`config.mk`:
```
export PLATFORM = ihp-sg13g2
export DESIGN_NAME = multicycle_control
export DESIGN_NICKNAME = d
export VERILOG_FILES = /design/src/rtl/mc_pkg.sv /design/src/rtl/mc_out_decode.sv /design/src/rtl/multicycle_control.sv
export SDC_FILE = /design/constraint.sdc
export NUM_CORES = 1
export LEC_CHECK = 0
export ABC_AREA = 0
export BUFFER_PORTS_ARGS = -buffer_cell sg13g2_buf_2
export CORE_MARGIN = 24
export CORE_UTILIZATION = 45
export DETAILED_ROUTE_END_ITERATION = 6
export HOLD_SLACK_MARGIN = 0.02
export PLACE_DENSITY_LB_ADDON = 0.05
export SYNTH_ARGS = -nofsm -noshare
export SYNTH_HDL_FRONTEND = slang
export SYNTH_SLANG_ARGS = --single-unit
export TNS_END_PERCENT = 20
```
`constraint.sdc`:
```
create_clock -name clk -period 3 [get_ports clk]
set_input_delay 0.15 -clock clk [delete_from_list [all_inputs] [get_ports clk]]
set_output_delay 0.15 -clock clk [all_outputs]
set_load 0.005 [all_outputs]
```
`src/rtl/mc_pkg.sv`:
```
// Shared types and encodings for the multi-cycle MIPS main controller.
// The optional JUMP path is enabled with MULTICYCLE_CONTROL_JUMP_EN.
package mc_pkg;

  typedef enum logic [3:0] {
    IDLE      = 4'd0,
    FETCH     = 4'd1,
    DECODE    = 4'd2,
    MEM_ADDR  = 4'd3,
    MEM_READ  = 4'd4,
    MEM_WB    = 4'd5,
    MEM_WRITE = 4'd6,
    EXECUTE   = 4'd7,
    ALU_WB    = 4'd8,
    BRANCH    = 4'd9,
    ADDI_EXEC = 4'd10,
    ADDI_WB   = 4'd11,
    JUMP      = 4'd12,
    TRAP      = 4'd13
  } state_e;

  localparam logic [5:0] OP_RTYPE = 6'd0;
  localparam logic [5:0] OP_J     = 6'd2;
  localparam logic [5:0] OP_BEQ   = 6'd4;
  localparam logic [5:0] OP_ADDI  = 6'd8;
  localparam logic [5:0] OP_LW    = 6'd35;
  localparam logic [5:0] OP_SW    = 6'd43;

  localparam logic [1:0] ALU_ADD   = 2'b00;
  localparam logic [1:0] ALU_SUB   = 2'b01;
  localparam logic [1:0] ALU_FUNCT = 2'b10;

  localparam logic [1:0] SRC_B_REG     = 2'b00;
  localparam logic [1:0] SRC_B_FOUR    = 2'b01;
  localparam logic [1:0] SRC_B_IMM     = 2'b10;
  localparam logic [1:0] SRC_B_IMM_SH2 = 2'b11;

  localparam logic [1:0] PC_SRC_ALU    = 2'b00;
  localparam logic [1:0] PC_SRC_ALUOUT = 2'b01;
  localparam logic [1:0] PC_SRC_JUMP   = 2'b10;

  // An instruction retires when control returns to FETCH from any state other
  // than FETCH itself (stall) or IDLE (start-up).
  function automatic logic retire_edge(input state_e cur, input state_e nxt);
    logic r;
    r = 1'b0;
    if ((nxt == FETCH) && (cur != FETCH) && (cur != IDLE)) begin
      r = 1'b1;
    end else begin
      r = 1'b0;
    end
    return r;
  endfunction

endpackage

```
`src/rtl/mc_out_decode.sv`:
```
// Moore decode of controller state into datapath selects and enables.
// JUMP outputs exist only when MULTICYCLE_CONTROL_JUMP_EN is defined.
module mc_out_decode
  import mc_pkg::*;
(
  input  logic [3:0] state_i,
  input  logic       mem_ready_i,
  output logic       pc_write_o,
  output logic       pc_write_cond_o,
  output logic       i_or_d_o,
  output logic       mem_read_o,
  output logic       mem_write_o,
  output logic       ir_write_o,
  output logic       mem_to_reg_o,
  output logic       reg_dst_o,
  output logic       reg_write_o,
  output logic       alu_src_a_o,
  output logic [1:0] alu_src_b_o,
  output logic [1:0] alu_op_o,
  output logic [1:0] pc_source_o,
  output logic       trap_o
);

  state_e state_s;
  assign state_s = state_e'(state_i);

  // Control outputs per state; only FETCH looks at mem_ready.
  always_comb begin
    pc_write_o      = 1'b0;
    pc_write_cond_o = 1'b0;
    i_or_d_o        = 1'b0;
    mem_read_o      = 1'b0;
    mem_write_o     = 1'b0;
    ir_write_o      = 1'b0;
    mem_to_reg_o    = 1'b0;
    reg_dst_o       = 1'b0;
    reg_write_o     = 1'b0;
    alu_src_a_o     = 1'b0;
    alu_src_b_o     = SRC_B_REG;
    alu_op_o        = ALU_ADD;
    pc_source_o     = PC_SRC_ALU;
    trap_o          = 1'b0;
    case (state_s)
      IDLE: begin
        mem_read_o = 1'b0;
      end
      FETCH: begin
        mem_read_o  = 1'b1;
        i_or_d_o    = 1'b0;
        alu_src_a_o = 1'b0;
        alu_src_b_o = SRC_B_FOUR;
        alu_op_o    = ALU_ADD;
        pc_source_o = PC_SRC_ALU;
        ir_write_o  = mem_ready_i;
        pc_write_o  = mem_ready_i;
      end
      DECODE: begin
        alu_src_a_o = 1'b0;
        alu_src_b_o = SRC_B_IMM_SH2;
        alu_op_o    = ALU_ADD;
      end
      MEM_ADDR: begin
        alu_src_a_o = 1'b1;
        alu_src_b_o = SRC_B_IMM;
        alu_op_o    = ALU_ADD;
      end
      MEM_READ: begin
        mem_read_o = 1'b1;
        i_or_d_o   = 1'b1;
      end
      MEM_WB: begin
        reg_dst_o    = 1'b0;
        mem_to_reg_o = 1'b1;
        reg_write_o  = 1'b1;
      end
      MEM_WRITE: begin
        mem_write_o = 1'b1;
        i_or_d_o    = 1'b1;
      end
      EXECUTE: begin
        alu_src_a_o = 1'b1;
        alu_src_b_o = SRC_B_REG;
        alu_op_o    = ALU_FUNCT;
      end
      ALU_WB: begin
        reg_dst_o   = 1'b1;
        reg_write_o = 1'b1;
      end
      BRANCH: begin
        alu_src_a_o     = 1'b1;
        alu_src_b_o     = SRC_B_REG;
        alu_op_o        = ALU_SUB;
        pc_write_cond_o = 1'b1;
        pc_source_o     = PC_SRC_ALUOUT;
      end
      ADDI_EXEC: begin
        alu_src_a_o = 1'b1;
        alu_src_b_o = SRC_B_IMM;
        alu_op_o    = ALU_ADD;
      end
      ADDI_WB: begin
        reg_dst_o   = 1'b0;
        reg_write_o = 1'b1;
      end
`ifdef MULTICYCLE_CONTROL_JUMP_EN
      JUMP: begin
        pc_write_o  = 1'b1;
        pc_source_o = PC_SRC_JUMP;
      end
`endif
      TRAP: begin
        trap_o = 1'b1;
      end
      default: begin
        trap_o = 1'b0;
      end
    endcase
  end

endmodule

```
`src/rtl/multicycle_control.sv`:
```
// Multi-cycle MIPS main controller: state register, next-state logic and
// retired-instruction counter. Define MULTICYCLE_CONTROL_JUMP_EN to support j.
module multicycle_control
  import mc_pkg::*;
#(
  parameter int OP_W  = 6,
  parameter int CNT_W = 32
) (
  input  logic             clk,
  input  logic             rst_n,
  input  logic [OP_W-1:0]  opcode,
  input  logic             mem_ready,
  output logic             pc_write,
  output logic             pc_write_cond,
  output logic             i_or_d,
  output logic             mem_read,
  output logic             mem_write,
  output logic             ir_write,
  output logic             mem_to_reg,
  output logic             reg_dst,
  output logic             reg_write,
  output logic             alu_src_a,
  output logic [1:0]       alu_src_b,
  output logic [1:0]       alu_op,
  output logic [1:0]       pc_source,
  output logic             trap,
  output logic [CNT_W-1:0] retired
);

  state_e             state_q;
  state_e             state_d;
  logic [CNT_W-1:0]   retired_q;
  logic [CNT_W-1:0]   retired_d;
  logic               retire_s;

  // Next-state sequencing; undefined encodings fall into TRAP.
  always_comb begin
    state_d = state_q;
    case (state_q)
      IDLE: begin
        state_d = FETCH;
      end
      FETCH: begin
        if (mem_ready) begin
          state_d = DECODE;
        end else begin
          state_d = FETCH;
        end
      end
      DECODE: begin
        case (opcode)
          OP_W'(OP_LW), OP_W'(OP_SW): state_d = MEM_ADDR;
          OP_W'(OP_RTYPE):            state_d = EXECUTE;
          OP_W'(OP_BEQ):              state_d = BRANCH;
          OP_W'(OP_ADDI):             state_d = ADDI_EXEC;
`ifdef MULTICYCLE_CONTROL_JUMP_EN
          OP_W'(OP_J):                state_d = JUMP;
`endif
          default:                    state_d = TRAP;
        endcase
      end
      MEM_ADDR: begin
        if (opcode == OP_W'(OP_LW)) begin
          state_d = MEM_READ;
        end else begin
          state_d = MEM_WRITE;
        end
      end
      MEM_READ: begin
        if (mem_ready) begin
          state_d = MEM_WB;
        end else begin
          state_d = MEM_READ;
        end
      end
      MEM_WRITE: begin
        if (mem_ready) begin
          state_d = FETCH;
        end else begin
          state_d = MEM_WRITE;
        end
      end
      EXECUTE:   state_d = ALU_WB;
      ADDI_EXEC: state_d = ADDI_WB;
      MEM_WB, ALU_WB, BRANCH, ADDI_WB: begin
        state_d = FETCH;
      end
`ifdef MULTICYCLE_CONTROL_JUMP_EN
      JUMP:      state_d = FETCH;
`endif
      TRAP:      state_d = TRAP;
      default:   state_d = TRAP;
    endcase
  end

  // Retire counter advances on every completing return to FETCH.
  always_comb begin
    retire_s = retire_edge(state_q, state_d);
    if (retire_s) begin
      retired_d = retired_q + CNT_W'(1);
    end else begin
      retired_d = retired_q;
    end
  end

  // State and counter registers.
  always_ff @(posedge clk or negedge rst_n) begin
    if (!rst_n) begin
      state_q   <= IDLE;
      retired_q <= '0;
    end else begin
      state_q   <= state_d;
      retired_q <= retired_d;
    end
  end

  assign retired = retired_q;

  mc_out_decode u_out_decode (
    .state_i         (state_q),
    .mem_ready_i     (mem_ready),
    .pc_write_o      (pc_write),
    .pc_write_cond_o (pc_write_cond),
    .i_or_d_o        (i_or_d),
    .mem_read_o      (mem_read),
    .mem_write_o     (mem_write),
    .ir_write_o      (ir_write),
    .mem_to_reg_o    (mem_to_reg),
    .reg_dst_o       (reg_dst),
    .reg_write_o     (reg_write),
    .alu_src_a_o     (alu_src_a),
    .alu_src_b_o     (alu_src_b),
    .alu_op_o        (alu_op),
    .pc_source_o     (pc_source),
    .trap_o          (trap)
  );

endmodule

```
After elaboration in Yosys (flattened, before gate mapping). Index checks and enable logic that the tools add are counted.

Register bits after elaboration: 36. Bits of input ports: 9. Output and inout bits: 49.

Add/subtract/negate cells: 1. Eq/ne operators: 18. Muxes and demuxes: 20. Reductions and logical operators: 12.

Operators with widths (count): 32-bit by 1-bit adder with 32-bit output (second input constant) (1); 4-bit one-hot mux with 8 select lines (1); 4-bit equality test (second input constant) (5); 4-bit by 3-bit equality test with 1-bit output (second input constant) (4); 4-bit one-hot mux with 4 select lines (1); 1-bit two-way mux (13); 6-bit equality test (second input constant) (2); 4-bit by 1-bit equality test with 1-bit output (second input constant) (2); 4-bit by 2-bit equality test with 1-bit output (second input constant) (2); 2-bit OR reduction (4); 6-bit by 3-bit equality test with 1-bit output (second input constant) (1); 6-bit by 4-bit equality test with 1-bit output (second input constant) (1); 6-bit zero test (1); 2-bit one-hot mux with 3 select lines (1); 5-bit OR reduction (1); 4-bit zero test (1); 2-bit two-way mux (2); 4-bit by 1-bit inequality test with 1-bit output (second input constant) (1); 2-bit one-hot mux with 2 select lines (1); 4-bit nonzero test (1); 4-bit OR reduction (1); 3-bit two-way mux (1); 3-bit OR reduction (1); 1-bit logical AND (2).

Logic depth before layout (Yosys ltp). Gate-level depths: netlist (run 1).

Depth after elaboration: 8. Gate-level depth with buffers: 10. Mapped depth without buffers: 8.

Modules after synthesis. A second synthesis (run 1) with hierarchy kept.

Cells, all modules: 228. Area total of the unflattened synthesis: 3989.8 µm².

By module, submodules not included: multicycle_control (instances 1, cells an instance 198, area an instance 3717.6 µm²); mc_out_decode (instances 1, cells an instance 30, area an instance 272.2 µm²).

Worst setup path after synthesis (run 1). No wires, ideal clock.

Path kind: reg-to-reg. From: register retired_q[4] (netlist: retired[4]). To: register retired_q[28] (netlist: retired[28]). Library setup time: 0.123 ns. Arrival: 1.331 ns. Slack: 1.546 ns. Cell stages (with the launch flop): 8. Period minus slack after synthesis: 1.454 ns. Path through: dfrbpq_1 nand4_1 nor3_2 and4_2 nand4_1 nor4_2 nand4_1 xnor2_1.

Word-level cells in the longest chain between the ends: 1.

RTL lines: start: declaration (RTL line multicycle_control.sv:32) `logic [CNT_W-1:0] retired_q;`; start signal: assignment (RTL line multicycle_control.sv:113) `retired_q <= retired_d;`; 32-bit by 1-bit adder with 32-bit output (RTL line multicycle_control.sv:100) `retired_d = retired_q + CNT_W'(1);`.

No other way between the ends. A chain may end at the register's enable or synchronous reset.

Final worst setup path (run 1).
From: register retired_q[5] (netlist: retired[5]). To: register retired_q[22] (netlist: retired[22]).

Same word-level chain as after synthesis.

==> results of run 1 <==
==> placed cells by master (no fill, tap or decap), types with 5 or more instances in the layout <==
cell and count:
xor2_1 9, buf_1 11, nand2_1 14, nor4_1 5, xnor2_1 25, inv_1 17
nor2_1 18, nor3_1 9, nand4_1 17, o21ai_1 9, buf_4 9, dfrbpq_1 36
nand3_1 10, buf_2 56, nand2b_1 5
==> per-layer routing <==
layer   part of all wire  track usage
Metal5                 0            0
Metal4            0.0088    0.0002361
Metal3              0.44      0.08081
Metal2              0.55       0.1246
==> through the flow <==
step | hold WS, ps | setup WS [ps]
floorplan | 247.0 | 1546
global placement | 267.8 | 1212
detailed placement | 267.0 | 1201
CTS | 100.5 | 1170
global route | 85.96 | 968.9
finish | 113.9 | 1183
==> registers in the layout, indices dropped and copies added (netlist names) <==
register	cells
retired	32
state_q	4
==> power by group through the flow <==
stage          Combinational (mW)  Sequential, mW  Clock (mW)
6_report                    0.361           0.754       0.222
5_1_grt                     0.411           0.760       0.249
4_1_cts                     0.368           0.754       0.230
3_5_place_dp                0.366           0.762           0
3_3_place_gp                0.366           0.762           0
2_1_floorplan               0.260           0.747           0
==> area by class of cell <==
type | count | area, µm²
Fill cell | 425 | 3175
Sequential cell | 36 | 1764
Multi-Input combinational cell | 151 | 1628
Timing Repair Buffer | 67 | 587.9
Clock buffer | 9 | 130.6
Inverter | 13 | 70.76
Clock inverter | 4 | 21.77
Tie cell | 1 | 7.258
==> worst max-delay path by stage <==
stage,to,from
final,retired[22]$_DFFE_PN0P_,retired[5]$_DFFE_PN0P_
after global routing,retired[22]$_DFFE_PN0P_,state_q[2]$_DFF_PN0_
after CTS,retired[22]$_DFFE_PN0P_,retired[4]$_DFFE_PN0P_
after detailed placement,retired[22]$_DFFE_PN0P_,state_q[2]$_DFF_PN0_
after global placement,retired[22]$_DFFE_PN0P_,state_q[0]$_DFF_PN0_
after floorplan,retired[28]$_DFFE_PN0P_,retired[4]$_DFFE_PN0P_
==> cells by family after synthesis <==
family	synth area share
other	0.002034
buffers and inverters	0.04779
AO/OA/AOI/OAI	0.04624
flip-flops	0.4942
AND/OR/NAND/NOR	0.2664
XOR/XNOR	0.1383
multiplexers	0.005084
==> run metrics, run 1 <==
status=completed; fin. max-slew vios=0; Mapped Area=~0.0036 mm²; Tmin final=1817 ps; Synth area leader=dfrbpq_1; clock tree buffer depth=2; share of cells above drive strength 1=0.2562; Starting Density=0.4833; gr usage total=0.05022; Nets=around 290; DR iter-0 viols=between 70 and 80; crit path launch type=register; Final Hold Viols=0; aggregate global routing overflow=0; die width=137.1 µm; area growth from synthesis to layout=17.95%; Post-Synthesis Cells=roughly 210; area of the core=roughly 0.0074 mm²; required time of the critical path=3090 ps; Psw=between 0.3 and 0.4 mW; CTS Sinks=36; Yosys Warn Count=1; worst r2r src=retired[5]$_DFFE_PN0P_; fin cells=about 280; hold_buf cts=0; Avg WL per Cell=between 20 and 25 µm; total setup buffers inserted after CTS=0; CTS resizes=0; Core Util, Final=0.5700; max-fanout violation count=0; CP peak stage delay=approximately 400 ps; antenna violations before repair=0; Tapcells=0; syn_nets=approximately 220; Rel. slew slack=0.8283; Synth top cells by count=36 x dfrbpq_1, 25 x xnor2_1, 18 x nor2_1; max-cap viol count=0; clock slew at reported path FFs=around 40 ps; leakage=about 220 nW; Worst-Margin Slew=about 430 ps; port bufs=56; CTS Buf Count=9; routed via count=between 1500 and 2000; DR pass1 iterations=4; Fmax=about 550 MHz; CP Cell Sequence=nand4_1, nor3_2, and4_2, nand4_1, nor4_1, xor2_1; DRT Wirelength=about 6.8 mm; gp weighted congestion=between 0.4 and 0.5; final total power=1.337 mW; P per Cell Area=about 320 mW/mm²; Die H=roughly 140 µm; setup TNS=0 ps; RSZ-0062 raised after global routing=no; DRC Markers=0; crit path kind=reg -> reg; Switching Share=0.2624; ys flop type=dfrbpq_1; hpwl dp=approximately 5.4 mm; placed inst area=between 0.004 and 0.005 mm²; CP Buf/Inv Count=0; number of synthesized register bits=36; ranking of synthesized cells by area=dfrbpq_1 49%, xnor2_1 10%, nand4_1 5.2%, nor2_1 3.7%, xor2_1 3.7%; Worst IR Drop VDD=between 3 and 4 mV; TritonCTS clock tree=built; flop2flop setup slack=1180 ps; Synth top area share=0.4942; CP Capture Type=register; critical path depth=6; Comb pwr share=0.270; Flop pwr share=0.564; first-pass GRT wire length=between 10 and 15 mm; die area=roughly 0.019 mm²; R2R Path End=retired[22]$_DFFE_PN0P_; Core Rows=22; CP max-delay cell=nand4_1; fin area=approximately 0.0042 mm²; Metal2 Routed Length=3.748 mm; placed insts=between 200 and 300; crit-path max FO=8; Clock Power Share=0.166; vias in the first global route=~1700; Clock Latency Late Sink=220 ps; Root Buffer=buf_4; vias per cell=5.673; count leader, synth=dfrbpq_1; I/O pin cnt=58; Synth cell types=30; Post-DRT Antenna Nets=0; largest net degree at the start of global routing=9; R2R depth=6; Internal=around 1 mW; Top cell by count, worst path=nand4_1; htree depth=3; crit share post-route=0.6056; Worst Path Arrival=between 1500 and 2000 ps; antenna cells=0; largest delay contributor family on the critical path=simple AND/OR/NAND/NOR gates; Final setup viols=0; routed wl Metal4=approximately 60 µm; sequential share of the synthesized area=0.4942; syn avg cell area=around 17 µm²; Min-Delay Path Class=in -> async; Metal3 wire length=around 3 mm; skew final=a little under 5 ps
(Power assumes the default switching activity.)
==> run 2, diff against run 1 <==
==> constraint.sdc (replaced) <==
create_clock -name clk -period 1.8 [get_ports clk]
set_input_delay 0.09 -clock clk [delete_from_list [all_inputs] [get_ports clk]]
set_output_delay 0.09 -clock clk [all_outputs]
set_load 0.005 [all_outputs]
==> run 2 against run 1 <==
Compared with the run above: routed wire length increased by 1.2%; combinational power grew 68%; first-iteration DRC count up 36%; global-route usage barely moved; cell count is 2.8% higher; die area did not move; core utilization grew 0.98 points; critical path type unchanged; highest routed layer unchanged.
==> run metrics, run 2 (synthesized netlist as in run 1, its figures left out) <==
first-pass GRT wire length=10.97 mm; die area=between 0.015 and 0.02 mm²; antenna cells=0; crit path kind=reg -> reg; Internal=roughly 1.7 mW; hold_buf cts=0; antenna violations before repair=0; Clock Power Share=0.165; DR iter-0 viols=106; leakage=roughly 210 nW; Tmin final=around 1600 ps; area growth from synthesis to layout=19.98%; Fmax=around 600 MHz; Final setup viols=0; flop2flop setup slack=between 150 and 200 ps; Avg WL per Cell=roughly 24 µm; Min-Delay Path Class=in -> async; max reg flops=32; routed via count=around 1600; P per Cell Area=around 520 mW/mm²; DR pass1 iterations=4; htree depth=3; Metal3 wire length=roughly 3 mm; Post-DRT Antenna Nets=0; Worst-Margin Slew=roughly 250 ps; gp weighted congestion=0.4868; most common library cell in the layout ignoring fill and taps=buf_2; area of the core=around 0.0074 mm²; DRC Markers=0; Starting Density=0.4833; clock slew at reported path FFs=around 40 ps; Switching Share=0.2631; Psw=slightly below 0.6 mW; vias per cell=around 5.6; routed wl Metal4=between 90 and 100 µm; Root Buffer=buf_4; Core Rows=22; Worst Path Arrival=about 1700 ps; Flop pwr share=0.564; crit path launch type=register; R2R depth=7; hpwl dp=between 5 and 6 mm; Nets=between 200 and 300; Comb pwr share=0.271; share of cells above drive strength 1=0.2595; Final Hold Viols=0; Die H=137.1 µm; crit-path max FO=6; vias in the first global route=roughly 1800; TritonCTS clock tree=built; Worst IR Drop VDD=approximately 8.4 mV; skew final=about 4.3 ps; die width=between 100 and 150 µm; fillcell total=roughly 430; port bufs=56; required time of the critical path=around 1900 ps; setup TNS=0 ps; CP Capture Type=register; gr usage total=0.05048; R2R Path End=retired[28]$_DFFE_PN0P_; aggregate global routing overflow=0; max-cap viol count=0; RSZ-0062 raised after global routing=no; Clock Latency Late Sink=between 200 and 250 ps; max-fanout violation count=0; crit share post-route=0.9063; largest net degree at the start of global routing=9; CTS Buf Count=9; I/O pin cnt=58; status=completed; clock tree buffer depth=2; DRT Wirelength=between 6 and 7 mm; most frequent cells in the layout=58 x buf_2, 36 x dfrbpq_1, 25 x xnor2_1; Core Util, Final=0.5799; worst r2r src=retired[3]$_DFFE_PN0P_; CTS Sinks=36; Rel. slew slack=0.8987; Metal2 Routed Length=3.728 mm; Tapcells=0; fin. max-slew vios=0
-- run 2: how the worst max path moves through the flow --
stage                            startpoint  depth (start not counted)                      end
floorplan            retired[4]$_DFFE_PN0P_                          7  retired[28]$_DFFE_PN0P_
global placement    retired[14]$_DFFE_PN0P_                          8  retired[27]$_DFFE_PN0P_
detailed placement  retired[14]$_DFFE_PN0P_                          8  retired[27]$_DFFE_PN0P_
CTS                 retired[14]$_DFFE_PN0P_                          8  retired[27]$_DFFE_PN0P_
global route         retired[3]$_DFFE_PN0P_                          7  retired[28]$_DFFE_PN0P_
finish               retired[3]$_DFFE_PN0P_                          7  retired[28]$_DFFE_PN0P_
-- run 2: area by class of cell --
class / instances / area, µm² / share of cell area
tie: 1 / 7.258 / 0.001695
clock inverter: 4 / 21.77 / 0.005085
sequential: 36 / 1764 / 0.4119
multi-input combinational: 151 / 1638 / 0.3826
clock buffer: 9 / 130.6 / 0.03051
inverter: 13 / 70.76 / 0.01653
timing repair buffer: 75 / 649.6 / 0.1517
-- run 2: worst max-delay path, stage by stage, from the launching register on --
cell and delay (ps):
dfrbpq_1 240, nand4_1 210, nor3_2 160, and4_2 250
nand4_1 150, nor4_2 220, nand4_1 180, xnor2_1 110
-- run 2: what timing repair did --
action,in CTS,in global routing
resized for setup,0,1
setup endpoints to repair,0,2
setup buffers,0,1
hold endpoints to repair,0,0
-- run 2: metal layers --
layer	GRT usage	share of wire	vias up
Metal5	0	0	-
Metal3	0.08338	0.44	13
Metal1	-	-	905
Metal2	0.1228	0.54	704
Metal4	0	0.013	0
-- run 2: power groups by stage --
| stage | sequential [mW] | clock, mW | combinational, mW |
|---|---|---|---|
| floorplan | 1.25 | 0 | 0.434 |
| global placement | 1.27 | 0 | 0.621 |
| detailed placement | 1.28 | 0 | 0.616 |
| CTS | 1.26 | 0.378 | 0.620 |
| global route | 1.27 | 0.409 | 0.692 |
| finish | 1.26 | 0.371 | 0.607 |
-- run 2: per-stage QoR --
| stage | hold slack [ps] | setup WS, ps | total power, mW | cell area (µm²) | std cells |
|---|---|---|---|---|---|
| CTS | 45.19 | 138.4 | 2.261 | 4262 | 288 |
| detailed placement | 268.9 | 159.4 | 1.891 | 4110 | 275 |
| floorplan | 187.0 | 346.4 | 1.679 | 3569 | 212 |
| global placement | 265.0 | 182.0 | 1.895 | 4110 | 275 |
| finish | 51.74 | 168.7 | 2.243 | 4282 | 289 |
| global route | 35.72 | 10.51 | 2.373 | 4282 | 289 |
